The PDK used here is IHP SG13G2 with a modified .lib file: the timing, capacitance and power values were changed, while the .lef, .gds and wire RC files are unchanged. All results below are for the modified .lib, and differ from what the original PDK gives.

$ cat src/rtl/cpu_run_controller.sv
// cpu_run_controller: owns the run lifecycle of the 8-bit CPU.
// It streams a 2**ADDR_W byte image into CPU memory over a valid/ready
// interface, holds the CPU in reset while loading, then releases it and
// watches cpu_halt. It counts executed cycles, enforces a watchdog limit,
// and pulses done on completion.
module cpu_run_controller #(
  parameter int ADDR_W     = 5,
  parameter int DATA_W     = 8,
  parameter int MAX_CYCLES = 255,
  parameter int CNT_W      = 8
) (
  input  logic              clk_signal,
  input  logic              reset_n,      // active-high despite the name
  input  logic              abort,
  input  logic              start,
  input  logic              run_only,
  input  logic              load_valid,
  input  logic [DATA_W-1:0] load_data,
  output logic              load_ready,
  output logic              mem_we,
  output logic [ADDR_W-1:0] mem_addr,
  output logic [DATA_W-1:0] mem_wdata,
  output logic              cpu_reset,
  input  logic              cpu_halt,
  output logic              busy,
  output logic              done,
  output logic              timeout,
  output logic [CNT_W-1:0]  cycle_count
);

  typedef enum logic [1:0] {
    IDLE = 2'd0,
    LOAD = 2'd1,
    RUN  = 2'd2,
    DONE = 2'd3
  } state_t;

  localparam logic [ADDR_W-1:0] PTR_LAST = {ADDR_W{1'b1}};
  localparam logic [ADDR_W-1:0] PTR_ONE  = ADDR_W'(1);
  localparam logic [CNT_W-1:0]  CNT_ONE  = CNT_W'(1);
  localparam logic [CNT_W-1:0]  CNT_MAX  = CNT_W'(MAX_CYCLES);

  state_t            state;
  state_t            state_next;
  logic [ADDR_W-1:0] ptr;
  logic [ADDR_W-1:0] ptr_next;
  logic [CNT_W-1:0]  count_next;
  logic [CNT_W-1:0]  count_inc;
  logic              timeout_next;
  logic              done_next;
  logic              handshake;

  // A byte moves only while loading and the host offers one.
  assign handshake = (state == LOAD) && load_valid;
  assign count_inc = cycle_count + CNT_ONE;

  // The memory write happens in the handshake cycle itself, even if abort
  // is also asserted; the CPU stays in reset until RUN.
  assign load_ready = (state == LOAD);
  assign mem_we     = handshake;
  assign mem_addr   = ptr;
  assign mem_wdata  = load_data;
  assign cpu_reset  = (state == IDLE) || (state == LOAD);
  assign busy       = (state == LOAD) || (state == RUN);

  // Next-state, pointer, counter and status decode; abort overrides all.
  always_comb begin
    state_next   = state;
    ptr_next     = ptr;
    count_next   = cycle_count;
    timeout_next = timeout;
    done_next    = 1'b0;
    if (abort) begin
      state_next = IDLE;
      ptr_next   = '0;
    end else begin
      case (state)
        IDLE, DONE: begin
          if (start) begin
            count_next   = '0;
            timeout_next = 1'b0;
            if (run_only) begin
              state_next = RUN;
            end else begin
              state_next = LOAD;
              ptr_next   = '0;
            end
          end else begin
            state_next = state;
          end
        end
        LOAD: begin
          if (handshake) begin
            ptr_next = ptr + PTR_ONE;
            if (ptr == PTR_LAST) begin
              state_next = RUN;
            end else begin
              state_next = LOAD;
            end
          end else begin
            state_next = LOAD;
          end
        end
        RUN: begin
          // Halt is checked first so it wins over a simultaneous expiry.
          if (cpu_halt) begin
            state_next = DONE;
            done_next  = 1'b1;
          end else begin
            count_next = count_inc;
            if (count_inc == CNT_MAX) begin
              state_next   = DONE;
              timeout_next = 1'b1;
              done_next    = 1'b1;
            end else begin
              state_next = RUN;
            end
          end
        end
        default: begin
          state_next = IDLE;
          ptr_next   = '0;
        end
      endcase
    end
  end

  // State and datapath registers; reset asserts asynchronously.
  always_ff @(posedge clk_signal or posedge reset_n) begin
    if (reset_n) begin
      state       <= IDLE;
      ptr         <= '0;
      cycle_count <= '0;
      timeout     <= 1'b0;
      done        <= 1'b0;
    end else begin
      state       <= state_next;
      ptr         <= ptr_next;
      cycle_count <= count_next;
      timeout     <= timeout_next;
      done        <= done_next;
    end
  end

endmodule

$ cat config.mk
export PLATFORM = ihp-sg13g2
export DESIGN_NAME = cpu_run_controller
export DESIGN_NICKNAME = d
export VERILOG_FILES = /design/src/rtl/cpu_run_controller.sv
export SDC_FILE = /design/constraint.sdc
export NUM_CORES = 1
export LEC_CHECK = 0
export BUFFER_PORTS_ARGS = -buffer_cell sg13g2_buf_1
export CAP_MARGIN = 30
export CELL_PAD_IN_SITES_DETAIL_PLACEMENT = 1
export CELL_PAD_IN_SITES_GLOBAL_PLACEMENT = 1
export CORE_ASPECT_RATIO = 1.2
export CORE_MARGIN = 35
export CORE_UTILIZATION = 35
export DETAILED_ROUTE_END_ITERATION = 6
export LIB_FILES = /design/modified/sg13g2_stdcell_typ_1p20V_25C.lib
export PLACE_DENSITY_LB_ADDON = 0.1
export SLEW_MARGIN = 15
export SYNTH_ARGS = -nofsm -noshare
export SYNTH_HDL_FRONTEND = slang
export SYNTH_SLANG_ARGS = --single-unit
$ cat constraint.sdc
create_clock -name clk_signal -period 0.95 [get_ports clk_signal]
set_input_delay 0.0475 -clock clk_signal [delete_from_list [all_inputs] [get_ports clk_signal]]
set_output_delay 0.0475 -clock clk_signal [all_outputs]
set_load 0.02 [all_outputs]
$ cat ihp-sg13g2_excerpts/config.mk
# From ihp-sg13g2/config.mk (excerpt)
# A value set with ?= is a default, which the design's own settings replace.
export DONT_USE_CELLS += \
sg13g2_lgcp_1 \
sg13g2_sighold \
sg13g2_slgcp_1 \
sg13g2_dfrbp_2
export IO_PLACER_V ?= Metal2
export IO_PLACER_H ?= Metal3
export MIN_ROUTING_LAYER    ?= Metal2
export MAX_ROUTING_LAYER    ?= Metal5
$ cat ihp-sg13g2_excerpts/tech.lef
# From ihp-sg13g2/lef/sg13g2_tech.lef (excerpt)
LAYER Metal2
  TYPE ROUTING ;
  DIRECTION VERTICAL ;
  PITCH 0.48 ;
  WIDTH 0.20 ;
END Metal2
LAYER Metal3
  TYPE ROUTING ;
  DIRECTION HORIZONTAL ;
  PITCH 0.42 ;
  WIDTH 0.20 ;
END Metal3
LAYER Metal4
  TYPE ROUTING ;
  DIRECTION VERTICAL ;
  PITCH 0.48 ;
  WIDTH 0.20 ;
END Metal4
LAYER Metal5
  TYPE ROUTING ;
  DIRECTION HORIZONTAL ;
  PITCH 0.42 ;
  WIDTH 0.20 ;
END Metal5
# From ihp-sg13g2/lef/sg13g2_stdcell.lef (excerpt)
SITE CoreSite
  CLASS CORE ;
  SIZE 0.48 BY 3.78 ;
END CoreSite
$ cat ihp-sg13g2_excerpts/setRC.tcl
# From ihp-sg13g2/setRC.tcl (excerpt)
# Resistance in kohm and capacitance in pF, per um of wire. Final timing uses extracted values instead.
set_layer_rc -layer Metal2 -resistance 2.53519E-03 -capacitance 1.69121E-04
set_layer_rc -layer Metal3 -resistance 1.54329E-03 -capacitance 1.82832E-04
set_layer_rc -layer Metal4 -resistance 6.31424E-04 -capacitance 1.66454E-04
set_layer_rc -layer Metal5 -resistance 6.84051E-04 -capacitance 8.57431E-05
set_wire_rc -signal -resistance 2.07259E-03 -capacitance 1.73072E-04
set_wire_rc -clock -resistance 2.48603E-03 -capacitance 1.44812E-04
$ cat ihp-sg13g2_excerpts/modified/cells.lib
/* modified .lib (not the original values) */
/* An excerpt, not the whole library; the values are the modified ones that the flow read. It holds,
   for a selection of cell families, the type with the most instances after synthesis of the first
   run. It also covers part of the worst setup path after synthesis of the first run. Delay tables
   are given for some arcs of that path, cut to the rows and columns near its slews and loads. Where
   several tables fit an arc's edges, the slowest sets its delay; tables that set no delay on this
   path are left out. Further tables are examples, with their first few index points only. Other
   cells, attributes and tables are omitted. */
/* /design/modified/sg13g2_stdcell_typ_1p20V_25C.lib (modified) */
library (sg13g2_stdcell_typ_1p20V_25C) {
  delay_model : table_lookup;
  capacitive_load_unit (1,pf);
  leakage_power_unit : "1pW";
  time_unit : "1ns";
  voltage_unit : "1V";
  nom_voltage : 1.2;
  power_lut_template (POWER_7x7ds1) {
    variable_1 : input_transition_time;
    variable_2 : total_output_net_capacitance;
  }
  lu_table_template (TIMING_DELAY_7x7ds1) {
    variable_1 : input_net_transition;
    variable_2 : total_output_net_capacitance;
  }
  power_lut_template (passive_POWER_7x1ds1) {
    variable_1 : input_transition_time;
  }
  cell (sg13g2_a21o_1) {
    area : 12.7008;
    cell_leakage_power : 338.753;
    pin (X) {
      direction : "output";
      function : "((A1*A2)+B1)";
      timing () {
        related_pin : "A2";
        timing_sense : positive_unate;
        timing_type : combinational;
        when : "!B1";
        cell_rise (TIMING_DELAY_7x7ds1) {
          index_1 ("0.0186, 0.0966");
          index_2 ("0.001, 0.0234, 0.039");
          values ( \
            "0.0787625, 0.144409, 0.18524", \
            "0.109657, 0.175697, 0.216526" \
          );
        }
      }
    }
    pin (A1) {
      direction : "input";
      capacitance : 0.00209254;
    }
    pin (A2) {
      direction : "input";
      capacitance : 0.00216165;
    }
    pin (B1) {
      direction : "input";
      capacitance : 0.00202636;
    }
  }
  cell (sg13g2_and4_1) {
    area : 14.5152;
    cell_leakage_power : 293.184;
    pin (X) {
      direction : "output";
      function : "(A*B*C*D)";
      timing () {
        related_pin : "A";
        timing_sense : positive_unate;
        timing_type : combinational;
        cell_rise (TIMING_DELAY_7x7ds1) {
          index_1 ("0.0186, 0.0966");
          index_2 ("0.001, 0.0234");
          values ( \
            "0.0796481, 0.137655", \
            "0.100702, 0.159189" \
          );
        }
      }
    }
    pin (A) {
      direction : "input";
      capacitance : 0.00163514;
    }
    pin (B) {
      direction : "input";
      capacitance : 0.0017221;
    }
    pin (C) {
      direction : "input";
      capacitance : 0.00171892;
    }
    pin (D) {
      direction : "input";
      capacitance : 0.00172441;
    }
  }
  cell (sg13g2_buf_1) {
    area : 7.2576;
    cell_leakage_power : 324.332;
    pin (X) {
      direction : "output";
      function : "A";
    }
    pin (A) {
      direction : "input";
      capacitance : 0.00169754;
    }
  }
  cell (sg13g2_buf_16) {
    area : 45.36;
    pin (X) {
      direction : "output";
      function : "A";
      timing () {
        related_pin : "A";
        timing_sense : positive_unate;
        timing_type : combinational;
        cell_rise (TIMING_DELAY_7x7ds1) {
          index_1 ("0.0186, 0.0966, 0.174");
          index_2 ("0.001, 0.3744, 0.624");
          values ( \
            "0.0526114, 0.122145, 0.163563", \
            "0.0879934, 0.158649, 0.199979", \
            "0.110944, 0.183496, 0.224642" \
          );
        }
      }
    }
    pin (A) {
      direction : "input";
      capacitance : 0.0127874;
    }
  }
  cell (sg13g2_dfrbpq_1) {
    area : 48.9888;
    cell_leakage_power : 1153.77;
    pin (Q) {
      direction : "output";
      function : "IQ";
      timing () {
        related_pin : "CLK";
        timing_sense : non_unate;
        timing_type : rising_edge;
        cell_rise (TIMING_DELAY_7x7ds1) {
          index_1 ("0.0186, 0.0966, 0.174");
          index_2 ("0.001, 0.0234");
          values ( \
            "0.104729, 0.148443", \
            "0.129902, 0.174", \
            "0.1471, 0.191118" \
          );
        }
      }
    }
    pin (CLK) {
      direction : "input";
      capacitance : 0.0025758;
      internal_power () {
        rise_power (passive_POWER_7x1ds1) {
          index_1 ("0.0186, 0.0966, 0.174");
          values ( \
            "0.0104945, 0.0101275, 0.0101526" \
          );
        }
      }
    }
    pin (D) {
      direction : "input";
      capacitance : 0.00132025;
    }
    pin (RESET_B) {
      direction : "input";
      capacitance : 0.00473059;
    }
    ff (IQ,IQN) {
      clear : "RESET_B'";
      clocked_on : "CLK";
      next_state : "D";
    }
  }
  cell (sg13g2_inv_1) {
    area : 5.4432;
    cell_leakage_power : 102.695;
    pin (Y) {
      direction : "output";
      function : "!(A)";
    }
    pin (A) {
      direction : "input";
      capacitance : 0.00275275;
    }
  }
  cell (sg13g2_inv_4) {
    area : 10.8864;
    pin (Y) {
      direction : "output";
      function : "!(A)";
      timing () {
        related_pin : "A";
        timing_sense : negative_unate;
        timing_type : combinational;
        cell_fall (TIMING_DELAY_7x7ds1) {
          index_1 ("0.0186, 0.0966");
          index_2 ("0.001, 0.0936");
          values ( \
            "0.0141502, 0.0627394", \
            "0.0278229, 0.102379" \
          );
        }
      }
    }
    pin (A) {
      direction : "input";
      capacitance : 0.0107723;
    }
  }
  cell (sg13g2_mux2_1) {
    area : 18.144;
    cell_leakage_power : 362.118;
    pin (X) {
      direction : "output";
      function : "(!S*A0)+(S*A1)";
      timing () {
        related_pin : "A0";
        timing_sense : positive_unate;
        timing_type : combinational;
        cell_rise (TIMING_DELAY_7x7ds1) {
          index_1 ("0.0186, 0.0966");
          index_2 ("0.001, 0.0234, 0.039");
          values ( \
            "0.0482127, 0.0913093, 0.118398", \
            "0.0698852, 0.113185, 0.140333" \
          );
        }
      }
      internal_power () {
        related_pin : "S";
        rise_power (POWER_7x7ds1) {
          index_1 ("0.0186, 0.0966, 0.174");
          index_2 ("0.001, 0.0234, 0.039");
          values ( \
            "0.00807833, 0.00841706, 0.00844153", \
            "0.00799703, 0.00831859, 0.00837057", \
            "0.00796926, 0.00822781, 0.00828263" \
          );
        }
      }
    }
    pin (A0) {
      direction : "input";
      capacitance : 0.0025303;
    }
    pin (A1) {
      direction : "input";
      capacitance : 0.002625;
    }
    pin (S) {
      direction : "input";
      capacitance : 0.00459578;
    }
  }
  cell (sg13g2_nand2b_2) {
    area : 14.5152;
    pin (Y) {
      direction : "output";
      function : "!(!A_N*B)";
      timing () {
        related_pin : "A_N";
        timing_sense : positive_unate;
        timing_type : combinational;
        cell_rise (TIMING_DELAY_7x7ds1) {
          index_1 ("0.0186, 0.0966");
          index_2 ("0.001, 0.0468");
          values ( \
            "0.0407402, 0.081738", \
            "0.0643884, 0.105763" \
          );
        }
      }
    }
    pin (A_N) {
      direction : "input";
      capacitance : 0.00171575;
    }
    pin (B) {
      direction : "input";
      capacitance : 0.00438021;
    }
  }
  cell (sg13g2_nand3_1) {
    area : 9.072;
    cell_leakage_power : 212.731;
    pin (Y) {
      direction : "output";
      function : "!(A*B*C)";
      internal_power () {
        related_pin : "C";
        rise_power (POWER_7x7ds1) {
          index_1 ("0.0186, 0.0966");
          index_2 ("0.001, 0.0234");
          values ( \
            "0.00197911, 0.00198914", \
            "0.00180045, 0.00189936" \
          );
        }
      }
    }
    pin (A) {
      direction : "input";
      capacitance : 0.00224622;
    }
    pin (B) {
      direction : "input";
      capacitance : 0.0023474;
    }
    pin (C) {
      direction : "input";
      capacitance : 0.00232375;
    }
  }
  cell (sg13g2_nor2_1) {
    area : 7.2576;
    cell_leakage_power : 171.652;
    pin (Y) {
      direction : "output";
      function : "!(A+B)";
      timing () {
        related_pin : "A";
        timing_sense : negative_unate;
        timing_type : combinational;
        cell_rise (TIMING_DELAY_7x7ds1) {
          index_1 ("0.0186, 0.0966");
          index_2 ("0.001, 0.0234");
          values ( \
            "0.0411089, 0.169459", \
            "0.0642984, 0.199959" \
          );
        }
      }
    }
    pin (A) {
      direction : "input";
      capacitance : 0.00243254;
    }
    pin (B) {
      direction : "input";
      capacitance : 0.00233525;
    }
  }
  cell (sg13g2_o21ai_1) {
    area : 9.072;
    cell_leakage_power : 196.292;
    pin (Y) {
      direction : "output";
      function : "!((A1+A2)*B1)";
      timing () {
        related_pin : "A2";
        timing_sense : negative_unate;
        timing_type : combinational;
        cell_rise (TIMING_DELAY_7x7ds1) {
          index_1 ("0.0186, 0.0966");
          index_2 ("0.001, 0.0234, 0.039");
          values ( \
            "0.0514657, 0.1904, 0.284888", \
            "0.0773497, 0.221753, 0.31655" \
          );
        }
      }
    }
    pin (A1) {
      direction : "input";
      capacitance : 0.00310183;
    }
    pin (A2) {
      direction : "input";
      capacitance : 0.00307335;
    }
    pin (B1) {
      direction : "input";
      capacitance : 0.00295286;
    }
  }
  cell (sg13g2_or2_1) {
    area : 9.072;
    cell_leakage_power : 187.279;
    pin (X) {
      direction : "output";
      function : "(A+B)";
      timing () {
        related_pin : "A";
        timing_sense : positive_unate;
        timing_type : combinational;
        cell_rise (TIMING_DELAY_7x7ds1) {
          index_1 ("0.0186, 0.0966");
          index_2 ("0.001, 0.0234, 0.039");
          values ( \
            "0.037202, 0.0807451, 0.109411", \
            "0.0617301, 0.105618, 0.134319" \
          );
        }
      }
    }
    pin (A) {
      direction : "input";
      capacitance : 0.00222187;
    }
    pin (B) {
      direction : "input";
      capacitance : 0.00206741;
    }
  }
}
The following results are with the modified .lib, not the original.
== Use of the excerpt's cells after synthesis of the first run ==
Cells by type
  dfrbpq_1: number 17, area of all instances 832.8 µm²
  nand3_1: number 17, area of all instances 154.2 µm²
  nor2_1: number 10, area of all instances 72.6 µm²
  o21ai_1: number 8, area of all instances 72.6 µm²
  buf_1: number 8, area of all instances 58.1 µm²
  inv_1: number 8, area of all instances 43.5 µm²
  a21o_1: number 7, area of all instances 88.9 µm²
  mux2_1: number 5, area of all instances 90.7 µm²
  and4_1: number 2, area of all instances 29.0 µm²
  or2_1: number 2, area of all instances 18.1 µm²
  buf_16: number 1, area of all instances 45.4 µm²
  nand2b_2: number 1, area of all instances 14.5 µm²
  inv_4: number 1, area of all instances 10.9 µm²
  types not in the excerpt (17): number 53, area of all instances 553.4 µm²
  total: number 140, area of all instances 2084.7 µm²

== Slew, load and delay along the worst setup path after synthesis of the first run ==
No wires, ideal clock.
Launch
  kind: register -> register
  launch clock arrival: 0.0000 ns
Arcs
  dfrbpq_1: timing arc CLK to Q, edges rise to rise, input slew 0.0000 ns, load 0.0130 pF, cell delay 0.1221 ns
  buf_16: timing arc A to X, edges rise to rise, input slew 0.0424 ns, load 0.0234 pF, cell delay 0.0676 ns
  nand2b_2: timing arc A_N to Y, edges rise to rise, input slew 0.0197 ns, load 0.0199 pF, cell delay 0.0580 ns
  inv_4: timing arc A to Y, edges rise to fall, input slew 0.0346 ns, load 0.0375 pF, cell delay 0.0382 ns
  a21o_2: timing arc A2 to X, edges fall to fall, input slew 0.0321 ns, load 0.0116 pF, cell delay 0.1387 ns
  o21ai_1: timing arc A2 to Y, edges fall to rise, input slew 0.0404 ns, load 0.0022 pF, cell delay 0.0662 ns
  a21o_1: timing arc A2 to X, edges rise to rise, input slew 0.0546 ns, load 0.0013 pF, cell delay 0.0939 ns
At the end point
  data arrival time: 0.5848 ns
  data required time: 0.8722 ns
  setup slack: 0.2874 ns

The following results are with the modified .lib, not the original.
==> flow_results.org, run 1 <==
** Critical path
- Crit-path cells :: buf_1, nand2b_1, a21oi_2, buf_1, nand4_1, mux2_1
- Measured in cells, the most critical reg-to-reg path has a length of 6.
- On the worst path, the slowest cell contributes a delay of 0.14 ns.
- Type of the worst setup path :: reg -> reg
- Data on the critical path is required at its endpoint by 1.05 ns.
- Cell with the largest stage delay on the worst path :: dfrbpq_1
- Most prevalent standard cell on the critical path :: buf_1
- Worst setup path endpoint :: cycle_count[2]
- The worst setup path is captured at a flop.
- CP startpoint kind :: flop
- Slack of the worst reg-to-reg path :: 0.18 ns
- Endpoint arrival time on the critical path :: 0.86 ns
- In this run the worst setup path begins at state[0].
- Peak fanout along the critical path :: 6
- In this run the critical register-to-register path is launched from state[0].
- The endpoint identified for the worst register-to-register timing path is cycle_count[2].

** Die
- Pin placement for this block handled 42 I/O pins.
- Num rows :: 21
- The flow inserted 0 tap cells.
- Die Wd :: 140 um
- Y dimension of the die :: 155 um
- Core Box Area :: 5560 um2
- Initial standard-cell utilization of the core :: 37.5%
- Total Die Area :: 21700 um2

** Global route
- Entering global routing, the biggest net connects 9 pins.
- Number of global-route vias before repair :: 1161
- Sum of overflow across all layers after global routing :: 0
- Initial antenna violation count :: 0
- First-pass GRT wire length :: 8290 um
- Combined global-route utilization of all metal layers :: 3.51%

** Finish
- Share of final-layout standard cells stronger than drive strength 1 :: 7.02%
- The area growth from synthesis to layout is 8.70%.
- Once layout is complete, the cells apart from fillers number 171.
- In the final design database the tool counted 185 nets.
- At the end of the flow the core is filled with cells to 40.7%.
- Final instance area :: 2270 um2
- The repair_antennas step left the layout with diodes totalling 0.

** Timing
- Unrepaired setup endpoints after global routing :: false
- The max-fanout violation count came to 0.
- Hold timing on the final database bottoms out at a slack of 0.0616 ns.
- In the final timing run, aggregate negative setup slack is 0 ns.
- Actual transition at the worst max-transition pin :: 0.203 ns
- Max Clock Skew :: 0.00262 ns
- In this run the tightest slew margin relative to its limit is 91.9%.
- Minimum clock period after layout :: 0.768 ns
- Final period utilization :: 80.8%
- In the post-route analysis, the smallest setup slack over all paths is 0.182 ns.
- Timing would allow up to 1.30 GHz.
- The final count of hold timing violations came to 0.
- Final slew viol count :: 0
- Setup violations remaining at the end of the flow were counted as 0.

** Placement
- Including well taps, the total number of placed cells is 163.
- DP Worst Slack :: 0.181 ns
- Detailed Place HPWL :: 4550 um
- After detailed placement, the total cell area comes to 2180 um2.
- Input and output buffers added on the ports amount to 25.
- Routability-driven placement finished with a final weighted congestion of 0.490.

** Synth
- Synth top area share :: 39.9%
- Synthesis instantiated 30 different standard cells from the library.
- Syn_area_per_cell :: 14.9 um2
- Gate Count Post-Synth :: 140
- In this run the cell area of the synthesized design comes to 2080 um2.
- Most common library cells after synthesis :: dfrbpq_1 (17), nand3_1 (17), nand2_1 (10), nor2_1 (10)
- Cell type with the highest aggregate area in the netlist :: dfrbpq_1
- Synthesis produced a netlist with a net count of 155.
- Seq cells post-synth :: 17
- Sequential elements use 39.9% of the synthesized area.
- By area the synthesized netlist is led by dfrbpq_1 (40%), nand3_1 (7.4%), mux2_1 (4.4%).
- Primary FF master, synth :: dfrbpq_1
- For this run, the number of Yosys warnings is 1.

** Run
- Across the run, the number of max-cap violations was 0.

** CTS
- Post-CTS Setup Repair Bufs :: 0
- Clock-pin slew was measured on the worst setup and hold paths at 0.04 ns.
- In this run the deepest clock path goes through 2 buffers.
- The H-tree was split into 2 levels.
- Once the clock tree was built, the resizer swapped 0 gates to a different size.
- Clock sink count :: 17
- TritonCTS built the clock tree.
- The clock reaches the later pin of the worst-skew pair after 0.17 ns.
- Number of buffers added by the clock tree synthesis step :: 5
- Cts-stage hold buffer count :: 0
- In this run the clock root is driven by a buf_4.

** Drt
- Wires add up to 5440 um.
- Via count :: 1097
- Remaining design rule violation count :: 0
- Detail Route Metal3 WL :: 2350 um
- Via density per instance :: 6.42
- After detailed routing, the Metal4 layer carries 107 um of wire.
- First-pass iteration count of the detailed router :: 4
- Number of DRC markers after the initial detailed-route iteration :: 76
- After detailed routing, the average wire length per cell comes to 31.8 um.
- Metal2 wire length :: 2980 um
- The count of nets left with antenna violations once routing finished came out at 0.

** Worst hold path
- Type of the most critical hold path :: in -> async

** Power
- Dividing total power by cell area gives a power density of 645 nW/um2.
- IR analysis of the VDD net gives a maximum drop of 2810 uV.
- The analysis attributes to cell leakage a power of 286 nW.
- The completed layout was analyzed and its total power is 1.46 mW.

** Outcome
- The flow ran to the end, and the final reports show no timing, DRC or antenna violations.
flip-flops by register name, summed over array words and instances (netlist names):
register / flops
mem_addr: 5
done: 1
state: 2
timeout: 1
cycle_count: 8
per-layer routing:
metal | vias up | part of all wire, % | track usage, %
Metal4 | 0 | 2.0 | 0
Metal1 | 564 | - | -
Metal3 | 21 | 43 | 5.45
Metal2 | 512 | 55 | 8.96
Metal5 | - | 0 | 0
cell families after synthesis:
| family | Yosys count | synth area share, % |
|---|---|---|
| AND/OR/NAND/NOR | 72 | 32.3 |
| AO/OA/AOI/OAI | 24 | 12.7 |
| flip-flops | 17 | 39.9 |
| multiplexers | 5 | 4.35 |
| buffers and inverters | 22 | 10.7 |
report_power, final:
group / switching (mW) / total (mW) / internal, mW
sequential: 0.0304 / 0.990 / 0.960
combinational: 0.133 / 0.196 / 0.0622
clock: 0.163 / 0.275 / 0.112
total: 0.327 / 1.46 / 1.13
placed cells by master, fill, tap and decap left out, types with 2 or more instances in the layout:
| master | count |
|---|---|
| buf_1 | 36 |
| nand3_1 | 17 |
| dfrbpq_1 | 17 |
| inv_1 | 11 |
| nand2_1 | 10 |
| nor2_1 | 10 |
| o21ai_1 | 8 |
| a21o_1 | 7 |
| nand4_1 | 7 |
| nor3_1 | 6 |
| nor2b_1 | 5 |
| a21oi_1 | 5 |
| mux2_1 | 5 |
| buf_4 | 5 |
| nand2b_1 | 3 |
| nor4_1 | 3 |
| or2_1 | 2 |
| a21oi_2 | 2 |
| and4_1 | 2 |
| and2_1 | 2 |
critical path: cells and delay by family, from the launching register on:
family,cells,cell delay [ns]
and+or+nand+nor,2,0.16
buffers and inverters,2,0.20
DFF,1,0.14
muxes,1,0.09
AOI/OAI and AO/OA,1,0.10
layout make-up:
cell class	count	area, um2
Fill cell	421	3300
Timing Repair Buffer	36	261
Multi-Input combinational cell	101	1030
Clock inverter	3	16.3
Inverter	9	54.4
Clock buffer	5	72.6
Sequential cell	17	833
how the worst min path moves through the flow:
| stage | from | end | slack, ns |
|---|---|---|---|
| global placement | load_data[4] | mem_wdata[4] | 0.1 |
| CTS | reset_n | cycle_count[0] | 0.06 |
| detailed placement | load_data[4] | mem_wdata[4] | 0.1 |
| finish | reset_n | cycle_count[0] | 0.06 |
| global route | reset_n | cycle_count[0] | 0.07 |
| floorplan | load_valid | mem_addr[0] | 0.14 |
Note: power is estimated with default switching activity, not from simulation.
==> run 2, diff against run 1 <==
==> constraint.sdc (replaced) <==
create_clock -name clk_signal -period 0.8 [get_ports clk_signal]
set_input_delay 0.04 -clock clk_signal [delete_from_list [all_inputs] [get_ports clk_signal]]
set_output_delay 0.04 -clock clk_signal [all_outputs]
set_load 0.02 [all_outputs]
The following results are with the modified .lib, not the original.
==> run 2 against run 1 <==
- critical path depth stayed put
- final cell count rose by 3.5%
- cell area rose by 2.2%
- combinational power increased by 31%
- global-route usage is 0.16 points higher
- worst hold slack worse by 0.00055 ns
- fmax grew 1.6%
- critical path type unchanged
==> flow_results.org, run 2 (synthesis gave the netlist of run 1 again) <==
** Finish
- After filler insertion, the fill cell instance count of the layout stands at 431.
- Largest register by flop count :: cycle_count
- Share of final-layout standard cells stronger than drive strength 1 :: 8.47%
- The repair_antennas step left the layout with diodes totalling 0.
- From synthesis to final layout, the design area changed by 11.1%.
- The register with the most flip-flops in the layout has 8 of them.
- Most common cell after layout, fill and taps aside :: buf_1
- Core utilization of the finished layout :: 41.6%
- Commonest non-fill, non-tap cells in the layout :: buf_1 (40), nand3_1 (17), dfrbpq_1 (17), inv_1 (11)
- Number of nets in the layout :: 191
- Number of cells in the finished layout apart from fillers :: 177

** Drt
- Summed over all layers, the routed wires come to 5820 um.
- Metal2 wire length :: 3380 um
- The detailed router placed 1126 vias in this run.
- Routed length on Metal4 :: 37 um
- The detail route stage leaves a number of antenna-violating nets equal to 0.
- The pre-antenna-repair detailed-routing pass consisted of 4 iterations.
- After the first detailed-routing iteration, the DRC count stood at 60.
- Detail Route Metal3 WL :: 2390 um
- After detailed routing, the average wire length per cell comes to 32.9 um.
- Via density per instance :: 6.36
- In the routed design, unresolved DRC markers number 0.

** CTS
- Once the clock tree was built, the resizer swapped 0 gates to a different size.
- For this design, the sink count on the clock tree is 17.
- Max Root-Sink Buffers :: 2
- Clock insertion delay at the later pin of the skew report :: 0.17 ns
- Cts-stage hold buffer count :: 0
- Number of buffers added by the clock tree synthesis step :: 5
- Depth of the CTS H-tree :: 2
- Clock root cell :: buf_4
- After clock tree synthesis, the setup repair step added 0 buffers.
- Clock slew seen by the registers of the worst setup and hold paths :: 0.04 ns
- TritonCTS built the clock tree.

** Global route
- Global routing used 0% of the available Metal4 tracks.
- The number of global-route vias before repair was 1188.
- Initial antenna violation count :: 0
- Entering global routing, the biggest net connects 9 pins.
- Sum of overflow across all layers after global routing :: 0
- The layer flagged by global routing as most heavily used is Metal2.
- First-pass GRT wire length :: 8670 um
- Combined global-route utilization of all metal layers :: 3.67%
- For this run, global-route usage on Metal2 was measured as 9.69%.
- Fraction of Metal3 tracks used by global routing :: 5.44%

** Timing
- The max-fanout violation count came to 0.
- Remaining max-slew budget at the tightest pin :: 92.3%
- Setup violators final :: 0
- Max Clock Skew :: 0.00514 ns
- Actual transition at the worst max-transition pin :: 0.194 ns
- Final slew viol count :: 0
- Final worst hold slack :: 0.0610 ns
- Maximum frequency from static timing analysis :: 1.32 GHz
- Of the available clock period, the critical path in the final layout requires 94.4%.
- Total negative slack :: 0 ns
- The clock period could shrink to 0.756 ns.
- Unrepaired setup endpoints after global routing :: false
- The final count of hold timing violations came to 0.

** Critical path
- Type of the worst setup path :: reg -> reg
- The most critical setup path has its startpoint at state[0].
- Endpoint arrival time on the critical path :: 0.85 ns
- In this run the worst path has a maximum fanout of 8.
- R2R depth :: 6
- Endpoint of the worst register-to-register path :: cycle_count[7]
- Across all register-to-register paths, the minimum setup slack is 0.04 ns.
- The largest individual stage delay along the critical path comes from the cell dfrbpq_1.
- CP startpoint kind :: flop
- In this run the worst setup path terminates at cycle_count[7].
- Most prevalent standard cell on the critical path :: buf_2
- Critical Path End Type :: flop
- Max incr delay on CP :: 0.16 ns
- Crit-path cells :: buf_2, nand2b_1, and4_2, buf_2, nor2b_1, mux2_1
- Data required time of the critical path :: 0.90 ns
- The worst register-to-register path begins at state[0].

** Die
- For this floorplan the total number of well-tap instances is 0.
- In this run the horizontal extent of the chip is 140 um.
- The floorplan step defined a core boundary enclosing 5560 um2.
- Num rows :: 21
- Initial standard-cell utilization of the core :: 37.5%
- Total Die Area :: 21700 um2
- 42 I/O pins were placed.
- Y dimension of the die :: 155 um

** Power
- VDD sags by at most 9310 uV.
- Total power density per cell area :: 759 nW/um2
- The design draws 1.76 mW.
- Static leakage :: 281 nW

** Placement
- Detailed Place HPWL :: 4880 um
- Count of buffers from port buffering :: 25
- Routability-driven placement finished with a final weighted congestion of 0.490.
- Including well taps, the total number of placed cells is 169.

** Outcome
- The run finished with clean final reports.

** Run
- The tool flagged a number of max-cap violations equal to 0.

** Worst hold path
- Type of the most critical hold path :: in -> reg
## run 2: cell types whose count changed in the layout (fill, tap and decap cells not counted)
cell | previous run | this run
and4_1 | 2 | 1
and4_2 | 0 | 1
buf_1 | 36 | 40
buf_2 | 0 | 2
## run 2: worst min-delay path by stage
stage                  from           end  slack [ns]  depth (start not counted)
4_1_cts          load_valid   mem_addr[0]        0.06                          3
2_1_floorplan    load_valid   mem_addr[0]        0.13                          2
3_5_place_dp   load_data[4]  mem_wdata[4]        0.08                          0
5_1_grt             reset_n       timeout        0.07                          2
6_report         load_valid   mem_addr[0]        0.06                          3
3_3_place_gp   load_data[4]  mem_wdata[4]        0.08                          0
## run 2: metrics by stage
stage / setup slack [ns] / area (um2)
after CTS: 0.0151 / 2310
after global placement: 0.0821 / 2220
after floorplan: 0.137 / 2080
after global routing: 0.00191 / 2320
after detailed placement: 0.0273 / 2220
final: 0.0444 / 2320
## run 2: routing by layer
layer | vias up | part of all wire (%)
Metal3 | 10 | 41
Metal5 | - | 0
Metal1 | 580 | -
Metal2 | 536 | 58
Metal4 | 0 | 0.64
## run 2: layout make-up
class                      count  area [um2]  area share (%)
clock buffer                   5        72.6            3.13
clock inverter                 3        16.3           0.705
inverter                       9        54.4            2.35
multi-input combinational    101        1030            44.5
sequential                    17         833            36.0
timing repair buffer          42         308            13.3
## run 2: power breakdown
group          switching, mW  internal, mW
registers             0.0227          1.14
logic                  0.176        0.0793
clock network          0.205         0.133
total                  0.405          1.35
## run 2: worst max-delay path: cells and delay by family, from the launching register on
kind	cells	cell delay, ns
buf+inv	2	0.19
flops	1	0.16
mux	1	0.07
simple gates	3	0.26
